File: config.mk
export PLATFORM = asap7
export DESIGN_NAME = multicycle_control_fsm
export DESIGN_NICKNAME = d
export VERILOG_FILES = /design/src/rtl/multicycle_control_fsm.sv
export SDC_FILE = /design/constraint.sdc
export NUM_CORES = 1
export LEC_CHECK = 0
export BUFFER_PORTS_ARGS = -buffer_cell BUFx2_ASAP7_75t_R
export CAP_MARGIN = 20
export CORE_AREA = 2.5 2.5 6.6 6.8
export CORNER = BC
export CTS_CLUSTER_SIZE = 40
export DETAILED_ROUTE_END_ITERATION = 16
export DIE_AREA = 0 0 9.1 9.3
export GPL_TIMING_DRIVEN = 0
export PLACE_DENSITY = 0.93
export SKIP_CTS_REPAIR_TIMING = 1
export SLEW_MARGIN = 40
export SYNTH_ARGS = -nofsm -noshare
export SYNTH_HDL_FRONTEND = slang
export SYNTH_SLANG_ARGS = --single-unit
File: constraint.sdc
# times in ps, capacitances in fF
create_clock -name clk -period 293 [get_ports clk]
set_input_delay 58.6 -clock clk [delete_from_list [all_inputs] [get_ports clk]]
set_output_delay 58.6 -clock clk [all_outputs]
set_load 2 [all_outputs]
File: src/rtl/multicycle_control_fsm.sv
// Main control FSM of the multicycle CPU: a Moore machine that decodes the IR
// opcode and drives the datapath strobes for each step of an instruction.
module multicycle_control_fsm (
  input  logic       clk,
  input  logic       reset,
  input  logic [5:0] op,
  output logic       PCWrite,
  output logic       PCWriteIfZero,
  output logic       PCWriteIfNonZero,
  output logic       IorD,
  output logic       MemRead,
  output logic       MemWrite,
  output logic       IRWrite,
  output logic       MemtoReg,
  output logic       RegDst,
  output logic       RegWrite,
  output logic       ALUSrcA,
  output logic [1:0] ALUSrcB,
  output logic [1:0] ALUOp,
  output logic [1:0] PCSource,
  output logic       illegal_op
);

  localparam logic [5:0] OP_RTYPE = 6'b000000;
  localparam logic [5:0] OP_LW    = 6'b100011;
  localparam logic [5:0] OP_SW    = 6'b101011;
  localparam logic [5:0] OP_BEQ   = 6'b000100;
  localparam logic [5:0] OP_BNE   = 6'b000101;
  localparam logic [5:0] OP_ADDI  = 6'b001000;
  localparam logic [5:0] OP_J     = 6'b000010;

  typedef enum logic [3:0] {
    S_INIT   = 4'd0,
    S_FETCH  = 4'd1,
    S_DECODE = 4'd2,
    S_MEMADR = 4'd3,
    S_MEMRD  = 4'd4,
    S_MEMWB  = 4'd5,
    S_MEMWR  = 4'd6,
    S_REX    = 4'd7,
    S_RWB    = 4'd8,
    S_BEQ    = 4'd9,
    S_BNE    = 4'd10,
    S_AEX    = 4'd11,
    S_AWB    = 4'd12,
    S_JMP    = 4'd13,
    S_ILL    = 4'd14
  } state_t;

  state_t state, state_next;

  // NOTE: sequential state uses non-blocking assignments so every flop samples
  // pre-edge values; combinational logic below uses blocking assignments.
  always_ff @(posedge clk or posedge reset) begin
    if (reset) state <= S_INIT;
    else       state <= state_next;
  end

  always_comb begin
    // NOTE: every output gets a default before the case, so no path can leave
    // a signal unassigned and infer a latch.
    state_next       = S_FETCH;
    PCWrite          = 1'b0;
    PCWriteIfZero    = 1'b0;
    PCWriteIfNonZero = 1'b0;
    IorD             = 1'b0;
    MemRead          = 1'b0;
    MemWrite         = 1'b0;
    IRWrite          = 1'b0;
    MemtoReg         = 1'b0;
    RegDst           = 1'b0;
    RegWrite         = 1'b0;
    ALUSrcA          = 1'b0;
    ALUSrcB          = 2'b00;
    ALUOp            = 2'b00;
    PCSource         = 2'b00;
    illegal_op       = 1'b0;

    unique case (state)
      S_INIT: ;
      S_FETCH: begin
        MemRead    = 1'b1;
        IRWrite    = 1'b1;
        ALUSrcB    = 2'b01;
        PCWrite    = 1'b1;
        state_next = S_DECODE;
      end
      S_DECODE: begin
        ALUSrcB = 2'b11;
        case (op)
          OP_LW, OP_SW: state_next = S_MEMADR;
          OP_RTYPE:     state_next = S_REX;
          OP_BEQ:       state_next = S_BEQ;
          OP_BNE:       state_next = S_BNE;
          OP_ADDI:      state_next = S_AEX;
          OP_J:         state_next = S_JMP;
          default:      state_next = S_ILL;
        endcase
      end
      S_MEMADR: begin
        ALUSrcA    = 1'b1;
        ALUSrcB    = 2'b10;
        // Only lw/sw reach here and IR holds op, so anything but lw is a store.
        state_next = (op == OP_LW) ? S_MEMRD : S_MEMWR;
      end
      S_MEMRD: begin
        MemRead    = 1'b1;
        IorD       = 1'b1;
        state_next = S_MEMWB;
      end
      S_MEMWB: begin
        RegWrite = 1'b1;
        MemtoReg = 1'b1;
      end
      S_MEMWR: begin
        MemWrite = 1'b1;
        IorD     = 1'b1;
      end
      S_REX: begin
        ALUSrcA    = 1'b1;
        ALUOp      = 2'b10;
        state_next = S_RWB;
      end
      S_RWB: begin
        RegWrite = 1'b1;
        RegDst   = 1'b1;
      end
      S_BEQ: begin
        ALUSrcA       = 1'b1;
        ALUOp         = 2'b01;
        PCSource      = 2'b01;
        PCWriteIfZero = 1'b1;
      end
      S_BNE: begin
        ALUSrcA          = 1'b1;
        ALUOp            = 2'b01;
        PCSource         = 2'b01;
        PCWriteIfNonZero = 1'b1;
      end
      S_AEX: begin
        ALUSrcA    = 1'b1;
        ALUSrcB    = 2'b10;
        state_next = S_AWB;
      end
      S_AWB:   RegWrite = 1'b1;
      S_JMP: begin
        PCSource = 2'b10;
        PCWrite  = 1'b1;
      end
      S_ILL:   illegal_op = 1'b1;
      default: ;
    endcase
  end

endmodule
[Word level (Yosys, flattened, before mapping)]
Cells that the tools add are included.
Storage, ports and cells
  flip-flop bits (word level): 4
  input bits: 8
  output and inout port bits: 18
Cells by class
  reductions and logical operators: 9
  eq/ne operators: 20
  mux-type cells: 18
Operator list (count)
  $pmux W4 S6: 2
  $eq A4 B4 Y1 const B: 7
  $eq A4 B3 Y1 const B: 4
  $eq A6 B3 Y1 const B: 2
  $eq A6 B6 Y1 const B: 2
  $mux W1: 12
  $reduce_or A2 Y1: 6
  $eq A4 B2 Y1 const B: 2
  $pmux W2 S2: 2
  $eq A6 B2 Y1 const B: 1
  $eq A6 B4 Y1 const B: 1
  $logic_not A6 Y1: 1
  $pmux W2 S3: 1
  $reduce_or A5 Y1: 1
  $eq A4 B1 Y1 const B: 1
  $reduce_or A3 Y1: 1
  $mux W2: 1

[Logic depth before layout (Yosys ltp)]
Gate-level depths: netlist (run 1).
  depth in word-level cells: 4
  depth in mapped cells: 5
  depth with buffers taken out: 5

[Worst setup path before layout (run 1)]
No wires, ideal clock.
  kind: reg2out
  start: register state[3]
  end: output PCWrite
  required time: 234.4 ps
  path slack: 97.4 ps
  path buffers: 0
  cell stages (with the launch flop): 6
  arrival time: 137.0 ps
  path through: DFFASRHQNx1 > INVx1 > AND2x2 > OR2x2 > OR3x1 > INVx1
On the way
  word-level cells in the longest chain between the ends: 3
  elaborated cells between the ends (all ways): 4
  classes of those cells: 2 x eq/ne; 1 x mux; 1 x reduce/logical
RTL lines
  start: declaration: line 50  | state_t state, state_next;
  start signal: assignment: line 56  | else state <= state_next;
  $eq A4 B1 Y1 / $eq A4 B4 Y1 (equally long branches): line 79  | unique case (state)
  $reduce_or A2 Y1 (no source line) *
  $mux W1 *: line 79
  end: declaration: line 7  | output logic PCWrite,
Mark *: on every way between the ends. The rest lies on a longest branch, timed or not.

[Final worst setup path (run 1)]
Same ends and word-level chain as after synthesis.

==> results of run 1 <==
==> critical path, stage by stage (launching register included) <==
cell and delay (ps):
DFFASRHQNx1 50, INVx1 24, AND2x2 24, OR2x2 18
OR3x1 20, INVx1 6, BUFx2 15
==> power by group through the flow <==
stage	clock network, mW	logic [mW]	registers [mW]
3_3_place_gp	0	0.245	0.0443
5_1_grt	0.0219	0.256	0.0451
3_5_place_dp	0	0.247	0.0444
4_1_cts	0.0211	0.248	0.0443
6_report	0.0208	0.245	0.0442
2_1_floorplan	0	0.190	0.0435
==> worst max path at each step <==
stage,startpoint,end,slack [ps],depth (start not counted)
floorplan,state[3],PCWrite,97,5
global placement,state[3],PCWrite,79,6
detailed placement,state[3],PCWrite,79,6
CTS,state[3],PCWrite,51,6
global route,state[3],PCWrite,47,6
finish,state[3],PCWrite,52,6
==> cells in the final DEF (no fill, tap or decap) <==
cell and instances:
AND2x2 5, AND3x1 11, AND4x1 3, AND4x2 1, AO21x1 8, AO32x1 1, AOI22x1 1, BUFx2 31
BUFx3 3, DFFASRHQNx1 4, INVx1 9, INVx3 1, MAJx2 1, NAND2x1 3, NOR2x1 4, OA211x2 1
OA22x2 1, OAI21x1 3, OR2x2 2, OR2x4 1, OR3x1 3, OR4x1 3, TIEHIx1 4, XNOR2x2 1
XOR2x2 2
==> cells by family after synthesis <==
family,synth area share
compound gates,0.197
simple gates,0.412
flops,0.190
fa+ha+maj,0.0164
buf+inv,0.119
other cells,0.00547
xor+xnor,0.0602
==> through the flow <==
| stage | area (um^2) | total power [mW] |
|---|---|---|
| floorplan | 8.12 | 0.233 |
| global placement | 10.8 | 0.289 |
| detailed placement | 10.8 | 0.292 |
| CTS | 11.0 | 0.313 |
| global route | 11.0 | 0.323 |
| finish | 11.0 | 0.310 |
==> layer usage <==
layer  track usage  wire [um]  vias up
M1               -          -      318
M2          0.0550         66      383
M3          0.0601         99       37
M4          0.0144         35        8
M5          0.0124          7        0
M6               0          0        0
M7               0          0        -
==> area by class of cell <==
cell class	count	area [um^2]	share of cell area
multi-input combinational	55	5.48	0.497
tap	30	0.875	0.0793
buffer	6	0.481	0.0436
clock buffer	3	0.219	0.0198
timing repair buffer	25	1.82	0.165
inverter	10	0.467	0.0423
sequential	4	1.52	0.137
tie	4	0.175	0.0159
==> out/qor.yml, run 1 <==
status:
  outcome: "complete, no violations"
place:
  preCtsSetupSlack_ps: 78.6
  io_buffers: 25
  dp.cells: 134
  dpl.hpwl_um: 184
  place.gp.congestion: 0.495
cts:
  clock_path_buffers: 2
  cts_root_buf: "BUFx2"
  cts-htree-levels: 1
  cts.sinks: 4
  clock_latency_ps: 24
  cts-buffers-inserted: 3
  clk_pin_slew_ps: 7
  cts_tree: "built"
worst_hold_path:
  hold_class: "in -> async"
floorplanning:
  die_height_um: 9.30
  core_um2: 16.4
  design.portCount: 26
  rows: 15
  dieArea_um2: 84.6
  start_util: 0.487
  die_x_um: 9.10
run:
  maxCapViolations: 0
timing:
  max_freq_mhz: 4150
  slew_violations: 0
  whs_ps: 36.5
  rsz0062_at_grt: "no"
  tns_ps: 0
  layout_min_cycle_time_ps: 241
  post-route-period-util: 0.823
  worst_slack_ps: 51.9
  skew_ps: 0.671
  hold_violations: 0
  slew_headroom: 0.851
  setup_viol: 0
  tightest_slew_ps: 47.6
pwr:
  p_comb_frac: 0.790
  p_per_area_mw_per_mm2: 28100
  power_switching_mw: 0.140
  p_clk_frac: 0.067
  ir_worst_vdd_uv: 7980
  switching_share: 0.452
  p_int_mw: 0.170
  power_leakage_nw: 6.63
  seq_power_share: 0.143
synthesis:
  ys_ff_latch: 4
  yosysTopAreaCell: "DFFASRHQNx1"
  avgSynthCellArea_um2: 0.105
  netlist.area_leader.share: 0.190
  ys_types: 25
  yosys_warnings: 1
  synth_ff_type: "DFFASRHQNx1"
  synth_area_um2: 7.99
  yosysMostFrequentCell: "AND3x1"
  seq_area_frac_synth: 0.190
  syn_inst: 76
  async_reset_ff_frac: 1.00
  synth_common_cells: "AND3x1 (11), INVx1 (9), AO21x1 (8)"
  ys_top_cells_by_area: "DFFASRHQNx1 (19%), AND3x1 (12%), AO21x1 (8.8%)"
routing:
  routed_via_density: 5.45
  ant_nets: 0
  wl_per_cell_um: 1.52
  initialDrtViolationCount: 9
  drt-total-wl_um: 208
  routed-via-count: 746
  drcViolationCount: 0
  firstDrtPassIters: 2
cells_and_area:
  utilization: 0.673
  syn_to_final_growth_pct: 38.1
  largest_reg_flops: 4
  nNetsFinal: 117
  fill_cells: 120
  n_antenna_cell: 0
  reg_top3: "state: 4 flops"
  drive_gt1_frac: 0.467
  top_register: "state"
  final_cell_count_no_fill: 137
worst_setup_path:
  crit_fanout: 6
  crit_arrival_ps: 182
  cp-start-kind: "flip-flop"
  critPathKind: "reg -> out"
  reg2reg_slack_ps: 144
  rr_worst_depth: 4
  critical_path.reg2reg.endpoint: "state[3]"
  worstSetupEndpointType: "primary output"
  reg2reg_from: "state[3]"
  cp.required_ps: 234
grt:
  grt_pass1_vias: 746
  track_usage: 0.0293
  grt_max_degree: 11
  overflow: 0
  grt_pass1_wl_um: 328
Note: power is estimated with default switching activity, not from simulation.
==> inputs of run 2 (changes only) <==
--- a/config.mk
+++ b/config.mk
@@ -7,13 +7,13 @@
 export LEC_CHECK = 0
 export BUFFER_PORTS_ARGS = -buffer_cell BUFx2_ASAP7_75t_R
 export CAP_MARGIN = 20
-export CORE_AREA = 2.5 2.5 6.6 6.8
+export CORE_MARGIN = 2.5
+export CORE_UTILIZATION = 43
 export CORNER = BC
 export CTS_CLUSTER_SIZE = 40
 export DETAILED_ROUTE_END_ITERATION = 16
-export DIE_AREA = 0 0 9.1 9.3
 export GPL_TIMING_DRIVEN = 0
-export PLACE_DENSITY = 0.93
+export PLACE_DENSITY = 0.87
 export SKIP_CTS_REPAIR_TIMING = 1
 export SLEW_MARGIN = 40
 export SYNTH_ARGS = -nofsm -noshare
==> constraint.sdc (replaced) <==
# times in ps, capacitances in fF
create_clock -name clk -period 215 [get_ports clk]
set_input_delay 43 -clock clk [delete_from_list [all_inputs] [get_ports clk]]
set_output_delay 43 -clock clk [all_outputs]
set_load 2 [all_outputs]
==> run 2 against run 1 <==
Worst hold slack got worse by 16 ps. Final area increased by 2.6%. Sequential share of layout area fell by 0.35 points. Setup slack got worse by 46 ps. First-iteration DRC count decreased by 11%. Global-route usage rose by 0.14 points. Largest power group unchanged.
==> out/qor.yml, run 2 (synthesis gave the netlist of run 1 again) <==
place:
  dpl.hpwl_um: 186
  io_buffers: 25
  place.gp.congestion: 0.483
  dp.cells: 134
  preCtsSetupSlack_ps: 15.3
pwr:
  p_comb_frac: 0.795
  power_switching_mw: 0.193
  p_int_mw: 0.240
  seq_power_share: 0.139
  total_power_mw: 0.433
  p_per_area_mw_per_mm2: 38200
  ir_worst_vdd_uv: 10200
  switching_share: 0.446
  p_clk_frac: 0.066
  power_leakage_nw: 6.95
floorplanning:
  die_height_um: 9.31
  core_um2: 17.3
  dieArea_um2: 86.7
  die_x_um: 9.31
  start_util: 0.462
  design.portCount: 26
  rows: 15
worst_setup_path:
  rr_worst_depth: 3
  crit_fanout: 10
  cp_slowest_stage_delay_ps: 51
  cpMaxStageDelayCell: "DFFASRHQNx1"
  critPathKind: "reg -> out"
  worstSetupEndpointType: "primary output"
  cp-start-kind: "flip-flop"
  critPathMostFrequentCell: "BUFx2"
  crit_path_cell_trace: "BUFx2 > XOR2x2 > AND3x1 > BUFx2"
  cp.required_ps: 172
  crit_arrival_ps: 166
cells_and_area:
  syn_to_final_growth_pct: 41.8
  mostFrequentLayoutCells: "BUFx2 (31), AND3x1 (11), AO21x1 (8)"
  reg_top3: "state: 4 flops"
  nNetsFinal: 120
  fill_cells: 114
  top_register: "state"
  n_antenna_cell: 0
  final_cell_count_no_fill: 140
  largest_reg_flops: 4
  final_common_cell: "BUFx2"
  drive_gt1_frac: 0.500
timing:
  max_freq_mhz: 4790
  layout_min_cycle_time_ps: 209
  post-route-period-util: 0.971
  slew_headroom: 0.851
  tightest_slew_ps: 47.6
  slew_violations: 0
  skew_ps: 0.787
  setup_viol: 0
  hold_violations: 0
  worst_slack_ps: 6.14
  whs_ps: 20.7
routing:
  routed-via-count: 754
  wl_per_cell_um: 1.55
  drt-total-wl_um: 217
  firstDrtPassIters: 2
  drcViolationCount: 0
  ant_nets: 0
  routed_via_density: 5.39
  initialDrtViolationCount: 8
grt:
  overflow: 0
  grt_pass1_vias: 780
  grt_max_degree: 11
  grt_pass1_wl_um: 357
  track_usage: 0.0307
cts:
  clock_latency_ps: 25
  cts.sinks: 4
  cts-htree-levels: 1
  clock_path_buffers: 2
  cts_root_buf: "BUFx2"
  cts_tree: "built"
  clk_pin_slew_ps: 7
  cts-buffers-inserted: 3
status:
  outcome: "complete, no violations"
worst_hold_path:
  hold_class: "in -> async"
run:
  maxCapViolations: 0
[run 2: cell type report]
| cell class | count | area [um^2] | share of cell area |
|---|---|---|---|
| Multi-Input combinational cell | 55 | 5.48 | 0.484 |
| Timing Repair Buffer | 28 | 2.08 | 0.184 |
| Sequential cell | 4 | 1.52 | 0.134 |
| Tap cell | 30 | 0.875 | 0.0772 |
| Inverter | 10 | 0.496 | 0.0438 |
| Buffer | 6 | 0.481 | 0.0425 |
| Clock buffer | 3 | 0.219 | 0.0193 |
| Tie cell | 4 | 0.175 | 0.0154 |
[run 2: path summary, 6_finish.rpt]
check | startpoint | slack (ps) | endpoint
setup / recovery | state[2] | 6 | MemRead
hold / removal | reset | 21 | state[3]
setup reg to reg | state[1] | 66 | state[3]
hold reg to reg | state[0] | 68 | state[3]
max in group asynchronous | reset | 185 | state[1]
min in group clk | op[4] | 46 | state[2]
[run 2: layer usage]
layer  vias to the layer above  routed length (um)  global-route usage
M7                           -                   0                   0
M5                           0                   7              0.0112
M6                           0                   0                   0
M3                          38                 101              0.0620
M2                         380                  84              0.0612
M1                         324                   -                   -
M4                          12                  24              0.0144
[run 2: per-stage QoR]
step	util	setup TNS (ps)	area, um^2
after floorplan	-	0	8.12
after global placement	0.626	0	10.8
after detailed placement	0.626	0	10.8
after CTS	0.639	-12.6	11.0
after global routing	0.656	-0.0295	11.3
final	0.656	0	11.3
[run 2: power by group through the flow]
| stage | Clock [mW] | Sequential [mW] | Combinational, mW |
|---|---|---|---|
| finish | 0.0285 | 0.0601 | 0.344 |
| floorplan | 0 | 0.0593 | 0.258 |
| detailed placement | 0 | 0.0605 | 0.336 |
| global route | 0.0303 | 0.0611 | 0.362 |
| global placement | 0 | 0.0606 | 0.334 |
| CTS | 0.0290 | 0.0602 | 0.337 |
[run 2: worst max-delay path: cells and delay by family (launching register included)]
kind / cells / cell delay [ps]
and+or+nand+nor: 1 / 17
buffers and inverters: 2 / 45
DFF: 1 / 51
xor gates and xnor gates: 1 / 27
